File: src/rtl/uart_pkg.sv
// Shared UART definitions: FSM state encodings, byte width and default baud divisor.
package uart_pkg;

    localparam int unsigned DATA_W           = 8;
    localparam int unsigned BAUD_DIV_DEFAULT = 5208;

    typedef logic [DATA_W-1:0] uart_byte_t;

    typedef enum logic [2:0] {
        ST_IDLE,
        ST_START,
        ST_DATA,
        ST_PARITY,
        ST_STOP
    } uart_state_e;

endpackage

File: src/rtl/sync_fifo.sv
// Synchronous FIFO with registered full/empty/level and first-word-fallthrough read data.
module sync_fifo #(
    parameter int unsigned WIDTH = 8,
    parameter int unsigned AW    = 4
) (
    input  logic             clk,
    input  logic             rst,
    input  logic             push,
    input  logic [WIDTH-1:0] wr_data,
    input  logic             pop,
    output logic [WIDTH-1:0] rd_data,
    output logic             full,
    output logic             empty,
    output logic [AW:0]      level
);

    localparam int unsigned DEPTH = 1 << AW;
    localparam int unsigned LW    = AW + 1;

    logic [WIDTH-1:0] mem_q [DEPTH];
    logic [AW-1:0]    wr_ptr_q, wr_ptr_d;
    logic [AW-1:0]    rd_ptr_q, rd_ptr_d;
    logic [AW:0]      level_q, level_d;
    logic             full_q, full_d;
    logic             empty_q, empty_d;
    logic             push_ok, pop_ok;

    // Full is the registered flag, so a push while full is dropped even if a pop happens too.
    always_comb begin
        push_ok  = push && !full_q;
        pop_ok   = pop && !empty_q;
        wr_ptr_d = wr_ptr_q;
        rd_ptr_d = rd_ptr_q;
        level_d  = level_q;
        if (push_ok) begin
            wr_ptr_d = wr_ptr_q + AW'(1);
        end
        if (pop_ok) begin
            rd_ptr_d = rd_ptr_q + AW'(1);
        end
        if (push_ok && !pop_ok) begin
            level_d = level_q + LW'(1);
        end else if (pop_ok && !push_ok) begin
            level_d = level_q - LW'(1);
        end
        full_d  = (level_d == LW'(DEPTH));
        empty_d = (level_d == '0);
    end

    always_ff @(posedge clk) begin
        if (rst) begin
            wr_ptr_q <= '0;
            rd_ptr_q <= '0;
            level_q  <= '0;
            full_q   <= 1'b0;
            empty_q  <= 1'b1;
        end else begin
            wr_ptr_q <= wr_ptr_d;
            rd_ptr_q <= rd_ptr_d;
            level_q  <= level_d;
            full_q   <= full_d;
            empty_q  <= empty_d;
        end
    end

    always_ff @(posedge clk) begin
        if (push_ok) begin
            mem_q[wr_ptr_q] <= wr_data;
        end
    end

    assign rd_data = mem_q[rd_ptr_q];
    assign full    = full_q;
    assign empty   = empty_q;
    assign level   = level_q;

endmodule

File: src/rtl/uart_tx_buffered.sv
// Buffered 8N1 UART transmitter: FIFO-fed serializer with a flop-driven TXD line.
// Define UART_TX_PARITY_EN to insert an even-parity bit (8E1 frames).
module uart_tx_buffered
    import uart_pkg::*;
#(
    parameter int unsigned BAUD_DIV = BAUD_DIV_DEFAULT,
    parameter int unsigned FIFO_AW  = 4
) (
    input  logic              CLK,
    input  logic              RST,
    input  logic [DATA_W-1:0] WrData,
    input  logic              WrEn,
    output logic              Full,
    output logic [FIFO_AW:0]  Level,
    output logic              Busy,
    output logic              TXD
);

    localparam int unsigned CNT_W = $clog2(BAUD_DIV);
    localparam int unsigned BIT_W = $clog2(DATA_W);

    uart_state_e      state_q, state_d;
    logic [CNT_W-1:0] cnt_q, cnt_d;
    logic [BIT_W-1:0] bit_idx_q, bit_idx_d;
    uart_byte_t       shift_q, shift_d;
    logic             txd_q, txd_d;
    logic             busy_q, busy_d;
`ifdef UART_TX_PARITY_EN
    logic             parity_q, parity_d;
`endif

    logic             fifo_pop;
    logic             fifo_empty;
    uart_byte_t       fifo_rd_data;
    logic             bit_done;

    sync_fifo #(
        .WIDTH (DATA_W),
        .AW    (FIFO_AW)
    ) u_fifo (
        .clk     (CLK),
        .rst     (RST),
        .push    (WrEn),
        .wr_data (WrData),
        .pop     (fifo_pop),
        .rd_data (fifo_rd_data),
        .full    (Full),
        .empty   (fifo_empty),
        .level   (Level)
    );

    always_comb begin
        state_d   = state_q;
        cnt_d     = cnt_q + CNT_W'(1);
        bit_idx_d = bit_idx_q;
        shift_d   = shift_q;
        fifo_pop  = 1'b0;
`ifdef UART_TX_PARITY_EN
        parity_d  = parity_q;
`endif
        bit_done  = (cnt_q == CNT_W'(BAUD_DIV - 1));

        case (state_q)
            ST_IDLE: begin
                cnt_d = '0;
                if (!fifo_empty) begin
                    fifo_pop = 1'b1;
                    shift_d  = fifo_rd_data;
`ifdef UART_TX_PARITY_EN
                    parity_d = ^fifo_rd_data;
`endif
                    state_d  = ST_START;
                end
            end
            ST_START: begin
                if (bit_done) begin
                    cnt_d     = '0;
                    bit_idx_d = '0;
                    state_d   = ST_DATA;
                end
            end
            ST_DATA: begin
                if (bit_done) begin
                    cnt_d   = '0;
                    shift_d = {1'b0, shift_q[DATA_W-1:1]};
                    if (bit_idx_q == BIT_W'(DATA_W - 1)) begin
`ifdef UART_TX_PARITY_EN
                        state_d = ST_PARITY;
`else
                        state_d = ST_STOP;
`endif
                    end else begin
                        bit_idx_d = bit_idx_q + BIT_W'(1);
                    end
                end
            end
`ifdef UART_TX_PARITY_EN
            ST_PARITY: begin
                if (bit_done) begin
                    cnt_d   = '0;
                    state_d = ST_STOP;
                end
            end
`endif
            ST_STOP: begin
                // Chain straight into the next start bit when more data is waiting.
                if (bit_done) begin
                    cnt_d = '0;
                    if (!fifo_empty) begin
                        fifo_pop = 1'b1;
                        shift_d  = fifo_rd_data;
`ifdef UART_TX_PARITY_EN
                        parity_d = ^fifo_rd_data;
`endif
                        state_d  = ST_START;
                    end else begin
                        state_d = ST_IDLE;
                    end
                end
            end
            default: begin
                cnt_d   = '0;
                state_d = ST_IDLE;
            end
        endcase

        // Line level follows the current state one clock later, keeping TXD a pure flop.
        case (state_q)
            ST_START:  txd_d = 1'b0;
            ST_DATA:   txd_d = shift_q[0];
`ifdef UART_TX_PARITY_EN
            ST_PARITY: txd_d = parity_q;
`endif
            default:   txd_d = 1'b1;
        endcase

        // A pop always leaves the FSM busy, so next occupancy only matters for pushes.
        busy_d = (state_d != ST_IDLE) || !fifo_empty || (WrEn && !Full);
    end

    always_ff @(posedge CLK) begin
        if (RST) begin
            state_q   <= ST_IDLE;
            cnt_q     <= '0;
            bit_idx_q <= '0;
            shift_q   <= '0;
            txd_q     <= 1'b1;
            busy_q    <= 1'b0;
`ifdef UART_TX_PARITY_EN
            parity_q  <= 1'b0;
`endif
        end else begin
            state_q   <= state_d;
            cnt_q     <= cnt_d;
            bit_idx_q <= bit_idx_d;
            shift_q   <= shift_d;
            txd_q     <= txd_d;
            busy_q    <= busy_d;
`ifdef UART_TX_PARITY_EN
            parity_q  <= parity_d;
`endif
        end
    end

    assign TXD  = txd_q;
    assign Busy = busy_q;

endmodule

File: config.mk
export PLATFORM = asap7
export DESIGN_NAME = uart_tx_buffered
export DESIGN_NICKNAME = d
export VERILOG_FILES = /design/src/rtl/uart_pkg.sv /design/src/rtl/sync_fifo.sv /design/src/rtl/uart_tx_buffered.sv
export SDC_FILE = /design/constraint.sdc
export NUM_CORES = 1
export LEC_CHECK = 0
export ABC_CLOCK_PERIOD_IN_PS = 630
export BUFFER_PORTS_ARGS = -buffer_cell BUFx2_ASAP7_75t_R
export CORE_ASPECT_RATIO = 1.5
export CORE_MARGIN = 0.5
export CORE_UTILIZATION = 62
export CORNER = WC
export CTS_CLUSTER_SIZE = 10
export DETAILED_ROUTE_END_ITERATION = 12
export PLACE_DENSITY = 0.87
export REMOVE_ABC_BUFFERS = 1
export SLEW_MARGIN = 10
export SYNTH_ARGS = -nofsm -noshare
export SYNTH_HDL_FRONTEND = slang
export SYNTH_SLANG_ARGS = --single-unit
File: constraint.sdc
# times in ps, capacitances in fF
create_clock -name CLK -period 630 [get_ports CLK]
set_input_delay 157.5 -clock CLK [delete_from_list [all_inputs] [get_ports CLK]]
set_output_delay 157.5 -clock CLK [all_outputs]
set_load 1 [all_outputs]
==> results.cfg, run 1 <==
[clocking]
clkTransAtPathRegs_ps = 24
cts_setup_buffers = 0
htreeDepth = 4
clockBufferDepth = 2
cts.sinks = 176
root_buffer = BUFx4
ctsResizeCount = 0
numCtsBuffers = 17
cts_hold_buf = 0
clkLatencyLatePin_ps = 132
cts_tree = done

[grt]
grt_max_degree = 45
gr-total-overflow = 0
grt.total_usage = 0.121
grt_pass1_vias = 7210
grt_first_pass_wirelength_um = 3400

[power]
ir_drop_v = 0.00301
p_leak_nw = 1580
power.density_nw_per_um2 = 6960
power_mw = 0.885

[synth]
synth_compound_area_frac = 0.234
netlist_area_um2 = 121
synth_seq_cells = 176
synthFlopType = DFFHQNx1
ys_seq_area_frac = 0.425
synthTopCellsByArea = DFFHQNx1 42%, NAND2x1 11%, OA21x2 7.9%
synth_comb_area_leader = simple AND/OR/NAND/NOR gates
avgSynthCellArea_um2 = 0.125
synth-simple-area-share = 0.252
ys_warn_count = 1
syn-instance-count = 964
synthArstFlopShare = 0
synthAdderAreaFrac = 0
yosysUniqueCellTypes = 33
synth_xor_area_frac = 0.00929
synth_top_area_share = 0.425
synth_largest_area_cell = DFFHQNx1

[flow_run]
maxCapViolations = 0

[floorplanning]
die-area_um2 = 224
die_y_um = 18.1
die_w_um = 12.4
std_cell_rows = 63
io_pins = 19
core-area_um2 = 193
start_util = 0.627

[place]
globalplace.congestion = 0.550
hpwl_um = 1440
port_buffers = 18

[run_status]
status = finished, final reports clean

[finish]
synthToLayoutAreaGrowth_pct = 5.27
final_core_util = 0.660
drive_above_1_share = 0.288
finalNetCount = 950
diodes = 0

[critical_path]
cp_slowest_stage_delay_ps = 111
start_kind = flop
slowest_stage = INVx1
path_cells = INVx1 > BUFx2 > OA211x2 > OR3x1 > AO21x1 > OA21x2 > AO32x1
setup.worst_path.end = shift_q[5]
cp-end-kind = flop
crit_type = flop to flop
r2r_slack_ps = 124
path_max_fanout = 20
required_ps = 731
r2r-end = shift_q[5]
reg2reg_depth = 7
crit_arrival_ps = 608

[timing]
fin_crit_sh = 0.804
hold_viol = 0
rsz0062_at_grt = no
tightest_slew_ps = 248
max_freq_mhz = 1980
fin_skew_ps = 14.4
drv_slew = 0
setup_viol_count_final = 0
period_minus_slack_ps = 506
slew_headroom = 0.226

[detailed_routing]
wirelength_um = 2120
first_pass_iters = 3
ant_nets = 0
drc = 0
wl_m4_um = 122
vias_per_cell = 7.31
m2Wirelength_um = 739
wl_per_cell_um = 1.96
wl_m3_um = 1220
num_vias = 7878
drt_iter0_drc = 140

[hold_path]
hold_start = RST
hold_path_class = input pin to flop
==> state kept, by name, summed over array words and instances, names as in the netlist, named ones only <==
| signal | count |
|---|---|
| bit_idx_q | 3 |
| u_fifo.rd_ptr_q | 4 |
| state_q | 3 |
| u_fifo.level | 5 |
| Busy | 1 |
| TXD | 1 |
| u_fifo.empty | 1 |
| u_fifo.mem_q | 128 |
| cnt_q | 13 |
| shift_q | 8 |
| u_fifo.full | 1 |
| u_fifo.wr_ptr_q | 4 |
==> synthesized netlist by cell type (all sizes together), types with 2 or more instances <==
library cell,number
INV,90
OR3,39
NOR2,54
NOR3,2
AO32,8
OR5,4
AND2,25
AND4,5
OR2,16
BUF,76
NAND2,148
AND3,42
AO221,2
OR4,3
XOR2,3
OAI21,15
AOI21,6
DFFHQN,176
OA21,93
AO21,85
XNOR2,4
OA211,61
AND5,4
==> layout make-up <==
cell class              count  area, um^2
fillers                   981        65.6
multi-input cells         622        59.9
flip-flops and latches    176        51.4
clock buffers              28        5.66
inverters                  90        3.94
well taps                 126        3.67
repair buffers             32        2.38
clock inverters             4       0.321
==> how the worst min path moves through the flow <==
stage	endpoint	slack [ps]	depth (start not counted)
after CTS	u_fifo.level[1]	61	2
after global routing	u_fifo.level[1]	55	2
after global placement	u_fifo.mem_q[6][1]	96	2
final	u_fifo.level[1]	64	2
after detailed placement	u_fifo.mem_q[6][1]	96	2
after floorplan	TXD	93	2
==> report_power, final <==
group / internal [mW] / leakage (nW) / total, mW / switching, mW
sequential: 0.341 / 536 / 0.379 / 0.0376
combinational: 0.148 / 928 / 0.265 / 0.116
clock: 0.147 / 121 / 0.242 / 0.0944
total: 0.636 / 1580 / 0.885 / 0.248
==> cells by family after synthesis <==
logic type                count (synthesis)
DFF                                     176
AOI/OAI and AO/OA                       273
buffers and inverters                   166
xor gates and xnor gates                  7
and+or+nand+nor                         342
==> routing by layer <==
metal,part of all wire,vias up,track usage
M5,0.018,0,0.0322
M2,0.35,4362,0.240
M6,0,0,0
M1,-,3168,-
M4,0.058,31,0.0223
M7,0,-,0
M3,0.57,317,0.286
==> critical path: cells and delay by family (launching register included) <==
| family | cells | cell delay [ps] |
|---|---|---|
| compound gates | 4 | 148 |
| simple gates | 1 | 31 |
| flops | 1 | 94 |
| buf+inv | 2 | 207 |
==> stage by stage <==
step	area (um^2)	worst slack [ps]	instances	hold slack (ps)	TNS, ps
6_report	127	124	1078	63.5	0
5_1_grt	127	111	1078	54.6	0
4_1_cts	127	128	1078	61.2	0
3_5_place_dp	121	78.0	1046	96.4	0
3_3_place_gp	121	86.5	1046	96.5	0
2_1_floorplan	115	-376	888	93.4	-2878
==> placed cells by master, fill, tap and decap left out, types with 2 or more instances in the layout <==
| cell type | n |
|---|---|
| NOR3x1 | 2 |
| OA21x2 | 93 |
| NAND2x1 | 148 |
| AND5x1 | 4 |
| BUFx24 | 3 |
| OR5x1 | 2 |
| INVx1 | 90 |
| NOR2x1 | 54 |
| XNOR2x2 | 4 |
| BUFx4f | 6 |
| AO32x1 | 8 |
| OR3x1 | 39 |
| INVx3 | 3 |
| AND2x2 | 25 |
| OR2x2 | 15 |
| OA211x2 | 61 |
| AND3x1 | 41 |
| AO21x1 | 85 |
| OAI21x1 | 15 |
| AND4x1 | 4 |
| BUFx3 | 3 |
| BUFx10 | 17 |
| AOI21x1 | 6 |
| OR5x2 | 2 |
| BUFx2 | 30 |
| OR4x1 | 3 |
| XOR2x2 | 3 |
| DFFHQNx1 | 174 |
(Power assumes the default switching activity.)
==> run 2: changes to the inputs <==
--- a/config.mk
+++ b/config.mk
@@ -5,15 +5,16 @@
 export SDC_FILE = /design/constraint.sdc
 export NUM_CORES = 1
 export LEC_CHECK = 0
-export ABC_CLOCK_PERIOD_IN_PS = 630
+export ABC_AREA = 1
+export ABC_CLOCK_PERIOD_IN_PS = 430
 export BUFFER_PORTS_ARGS = -buffer_cell BUFx2_ASAP7_75t_R
 export CORE_ASPECT_RATIO = 1.5
 export CORE_MARGIN = 0.5
-export CORE_UTILIZATION = 62
+export CORE_UTILIZATION = 56
 export CORNER = WC
 export CTS_CLUSTER_SIZE = 10
 export DETAILED_ROUTE_END_ITERATION = 12
-export PLACE_DENSITY = 0.87
+export PLACE_DENSITY = 0.84
 export REMOVE_ABC_BUFFERS = 1
 export SLEW_MARGIN = 10
 export SYNTH_ARGS = -nofsm -noshare
==> constraint.sdc (replaced) <==
# times in ps, capacitances in fF
create_clock -name CLK -period 430 [get_ports CLK]
set_input_delay 107.5 -clock CLK [delete_from_list [all_inputs] [get_ports CLK]]
set_output_delay 107.5 -clock CLK [all_outputs]
set_load 1 [all_outputs]
==> results.cfg, run 2 <==
[run_status]
status = finished, violations left
violations = negative setup slack

[place]
dp_cells = 1116
globalplace.congestion = 0.556
hpwl_um = 1500
port_buffers = 18
pre_cts_slack_ps = -8.35

[detailed_routing]
ant_nets = 0
wirelength_um = 2190
num_vias = 8063
wl_m3_um = 1230
drc = 0
vias_per_cell = 6.93
m2Wirelength_um = 760
wl_per_cell_um = 1.88
wl_m4_um = 159
drt_iter0_drc = 171
first_pass_iters = 4

[clocking]
clkTransAtPathRegs_ps = 26
cts_hold_buf = 0
htreeDepth = 4
cts.sinks = 176
cts_tree = done
root_buffer = BUFx4
numCtsBuffers = 17
clkLatencyLatePin_ps = 127
clockBufferDepth = 2

[finish]
reg_top3 = u_fifo.mem_q: 128 flops, cnt_q: 13 flops, shift_q: 8 flops
layout_common_cells = 270 x AO21x1, 174 x DFFHQNx1, 129 x NOR2x1, 76 x BUFx2, 61 x NAND2x1
largest_reg_flops = 128
drive_above_1_share = 0.234
synthToLayoutAreaGrowth_pct = 13.2
final_core_util = 0.640
final_common_cell = AO21x1
diodes = 0
top_register = u_fifo.mem_q
instances_no_fill = 1164
finalNetCount = 1031

[timing]
setup_viol_count_final = 10
timing.setup.tns_ps = -79.7
hold_viol = 0
slew_headroom = 0.549
fin_skew_ps = 8.88
drv_slew = 0
rsz0062_at_grt = yes
whs_ps = 47.3
period_minus_slack_ps = 446
fin_ws_ps = -15.9
max_freq_mhz = 2240
tightest_slew_ps = 144
fin_crit_sh = 1.04

[synth]
netlist_area_um2 = 120
ys_seq_area_frac = 0.429
avgSynthCellArea_um2 = 0.125
synth.most_common_cell = AO21x1
syn-instance-count = 957
synthTopCellsByArea = DFFHQNx1 43%, AO21x1 20%, NOR2x1 9.4%
yosysUniqueCellTypes = 27
synth_top_area_share = 0.429
synthFlopType = DFFHQNx1
ys_warn_count = 1
synth_largest_area_cell = DFFHQNx1
synthArstFlopShare = 0
synth_top_cells_by_count = 270 x AO21x1, 176 x DFFHQNx1, 129 x NOR2x1
synth_seq_cells = 176

[critical_path]
crit_type = flop to flop
critPathTopFamily = compound AO/OA/AOI/OAI gates
cp_num_buf_inv = 1
start_kind = flop
path_cells = BUFx12f > AO21x1 > AO21x1 > AO21x1 > AO21x1 > AND2x2 > AO21x1 > AOI21x1
required_ps = 529
cp-end-kind = flop
slowest_stage = DFFHQNx3
cp_slowest_stage_delay_ps = 147
path_max_fanout = 13
crit_arrival_ps = 544
timing.critical_path.mode_cell = AO21x1

[hold_path]
hold_start = WrData[6]
hold_path_class = input pin to flop

[grt]
grt_pass1_vias = 7440
gr-total-overflow = 0
grt.total_usage = 0.111
grt_first_pass_wirelength_um = 3450
grt_max_degree = 28

[power]
power.density_nw_per_um2 = 10500
intPower_mw = 1.01
switching_share = 0.295
p_sw_mw = 0.422
p_leak_nw = 1780
comb_power_share = 0.358
pwr-share-clk = 0.246
pwr-share-seq = 0.396
ir_drop_v = 0.00382

[floorplanning]
core-area_um2 = 212
die_w_um = 12.9
die-area_um2 = 244
die_y_um = 18.9
io_pins = 19
std_cell_rows = 66
start_util = 0.565

[flow_run]
maxCapViolations = 0
-- run 2: changes by cell type in the layout (fill, tap and decap cells not counted), sizes merged, moves of 25 or more --
cell,previous run,this run
AO21,85,270
NAND2,148,67
BUF,60,140
NOR2,54,134
OA211,61,4
OA21,93,40
INV,94,66
OR3,39,14
-- run 2: metal layers --
layer,GRT usage,up-vias,part of all wire
M2,0.230,4328,0.35
M3,0.253,399,0.56
M7,0,-,0
M4,0.0212,35,0.073
M6,0,0,0
M5,0.0279,0,0.018
M1,-,3301,-
-- run 2: power by group through the flow --
stage	Sequential (mW)	Clock (mW)	Combinational, mW
floorplan	0.585	0	0.383
global placement	0.577	0	0.479
detailed placement	0.577	0	0.483
CTS	0.565	0.353	0.490
global route	0.570	0.363	0.534
finish	0.566	0.351	0.511
-- run 2: timing repair --
item	in CTS	in global routing
gates resized for setup	12	13
pin swaps	8	12
cloned	0	3
setup buffers	3	11
endpoints found under the setup margin	17	30
-- run 2: cells by family (layout without fill, tap and decap cells) --
group	Yosys count	in the layout	synth area share
XOR/XNOR	6	6	0.00829
flip-flops	176	176	0.429
AO/OA/AOI/OAI	349	349	0.270
AND/OR/NAND/NOR	295	295	0.225
buffers and inverters	131	206	0.0680
-- run 2: worst paths after layout --
path	depth (start not counted)	slack, ps	end
max reg2reg	8	-16	shift_q[6]
min reg2reg	1	79	bit_idx_q[2]
min	2	47	u_fifo.mem_q[4][6]
max	8	-16	shift_q[6]
-- run 2: final cells by class --
type	count	area, um^2
clock buffer	27	5.54
fill	1047	76.2
multi-input combinational	650	60.3
sequential	176	51.4
tap	132	3.85
timing repair buffer	113	11.0
inverter	61	2.96
timing repair inverter	1	0.0875
clock inverter	4	0.350
-- run 2: through the flow --
step	power (mW)	cell area (um^2)
global placement	1.06	127
CTS	1.41	134
floorplan	0.968	114
global route	1.47	135
finish	1.43	135
detailed placement	1.06	127
==> run 3: changes to the inputs <==
--- a/config.mk
+++ b/config.mk
@@ -7,9 +7,9 @@
 export LEC_CHECK = 0
 export ABC_AREA = 1
 export ABC_CLOCK_PERIOD_IN_PS = 430
-export BUFFER_PORTS_ARGS = -buffer_cell BUFx2_ASAP7_75t_R
+export BUFFER_PORTS_ARGS = -buffer_cell BUFx3_ASAP7_75t_R
 export CORE_ASPECT_RATIO = 1.5
-export CORE_MARGIN = 0.5
+export CORE_MARGIN = 3
 export CORE_UTILIZATION = 56
 export CORNER = WC
 export CTS_CLUSTER_SIZE = 10
==> results.cfg, run 3 (synthesized netlist as in run 2, its figures left out) <==
[power]
power.density_nw_per_um2 = 10700
ir_drop_v = 0.00337
p_leak_nw = 1780

[floorplanning]
io_pins = 19
std_cell_rows = 65
die-area_um2 = 429
core-area_um2 = 208
die_y_um = 23.9
start_util = 0.574
die_w_um = 17.9

[hold_path]
hold_path_class = input pin to flop

[critical_path]
r2r_slack_ps = -10
cp-end-kind = flop
cp_num_buf_inv = 2
critPathTopFamily = simple AND/OR/NAND/NOR gates
required_ps = 536
cp_slowest_stage_delay_ps = 87
crit_type = flop to flop
slowest_stage = DFFHQNx1
path_cells = INVx2 > NAND2x1 > NOR2x1 > NAND2x1 > OAI21x1 > NAND2x2 > NAND2x2 > OAI21x1 > NAND2x1 > OAI21x1 > NOR2x2 > INVx2 > NOR2x2
path_max_fanout = 4
crit_arrival_ps = 546
start_kind = flop

[place]
globalplace.congestion = 0.565
dp_cells = 1112
hpwl_um = 1540
port_buffers = 18

[flow_run]
maxCapViolations = 0

[run_status]
status = finished, violations left
violations = negative setup slack

[timing]
rsz0062_at_grt = yes
slew_headroom = 0.586
max_freq_mhz = 2270
fin_crit_sh = 1.02
hold_viol = 0
tightest_slew_ps = 132
drv_slew = 0
fin_ws_ps = -9.86
period_minus_slack_ps = 440
setup_viol_count_final = 6
fin_skew_ps = 9.30

[finish]
final_common_cell = AO21x1
finalNetCount = 1032
layout_common_cells = 270 x AO21x1, 174 x DFFHQNx1, 128 x NOR2x1, 63 x NAND2x1, 56 x BUFx2
instances_no_fill = 1163
diodes = 0
reg_top3 = u_fifo.mem_q: 128 flops, cnt_q: 13 flops, shift_q: 8 flops
largest_reg_flops = 128
final_core_util = 0.652
drive_above_1_share = 0.233
top_register = u_fifo.mem_q
synthToLayoutAreaGrowth_pct = 13.6

[grt]
grt.total_usage = 0.0620
gr-total-overflow = 0
grt_max_degree = 27
grt_pass1_vias = 7386
grt_first_pass_wirelength_um = 3500

[clocking]
cts.sinks = 176
clkTransAtPathRegs_ps = 28
cts_hold_buf = 0
numCtsBuffers = 17
htreeDepth = 4
clockBufferDepth = 2
cts_tree = done
root_buffer = BUFx4
clkLatencyLatePin_ps = 129

[detailed_routing]
wirelength_um = 2240
ant_nets = 0
first_pass_iters = 4
drc = 0
drt_iter0_drc = 148
vias_per_cell = 6.85
num_vias = 7965
wl_per_cell_um = 1.92
## run 3: timing repair
item	CTS	global route
pin swaps	11	15
resized for setup	9	17
endpoints found under the setup margin	15	32
setup buffers	5	12
cloned	0	3
## run 3: power breakdown
group	switching, mW	internal (mW)	total, mW	leakage, nW
sequential	0.0487	0.512	0.562	547
combinational	0.240	0.278	0.519	1110
clock	0.151	0.221	0.373	130
## run 3: layout make-up
cell class | count | area [um^2]
clock buffer | 23 | 5.39
clock inverter | 8 | 1.33
multi-input combinational | 650 | 60.3
fill | 1030 | 72.5
sequential | 176 | 51.4
timing repair inverter | 2 | 0.160
inverter | 61 | 2.92
tap | 130 | 3.79
timing repair buffer | 113 | 10.8
## run 3: stage by stage
step           hold slack [ps]  TNS [ps]  total power, mW  instance area, um^2  setup slack (ps)
2_1_floorplan             74.6     -5309            0.968                  114              -527
3_3_place_gp              78.3     -21.3             1.06                  127             -9.37
3_5_place_dp              77.8     -51.6             1.06                  127             -17.3
4_1_cts                   29.8     -32.9             1.43                  134             -15.7
5_1_grt                   27.9      -209             1.50                  136             -32.3
6_report                  34.4     -36.6             1.45                  136             -9.86
## run 3: layer usage
layer / vias up / wire (um) / global-route usage
M7: - / 0 / 0
M6: 0 / 0 / 0
M5: 0 / 42 / 0.0169
M4: 33 / 143 / 0.0135
M3: 291 / 1250 / 0.146
M2: 4338 / 794 / 0.120
M1: 3303 / - / -
## run 3: worst reg2reg max path, delay by kind of cell (launching register included)
kind	cells	stage delay, ps
buffers and inverters	2	35
flip-flops	1	87
AND/OR/NAND/NOR	8	210
AO/OA/AOI/OAI	3	87
## run 3: worst paths after layout
path,startpoint,endpoint,depth (start not counted)
setup / recovery,cnt_q[10],u_fifo.full,13
hold / removal,WrData[2],u_fifo.mem_q[2][2],2
setup reg to reg,cnt_q[10],u_fifo.full,13
hold reg to reg,bit_idx_q[2],bit_idx_q[2],1
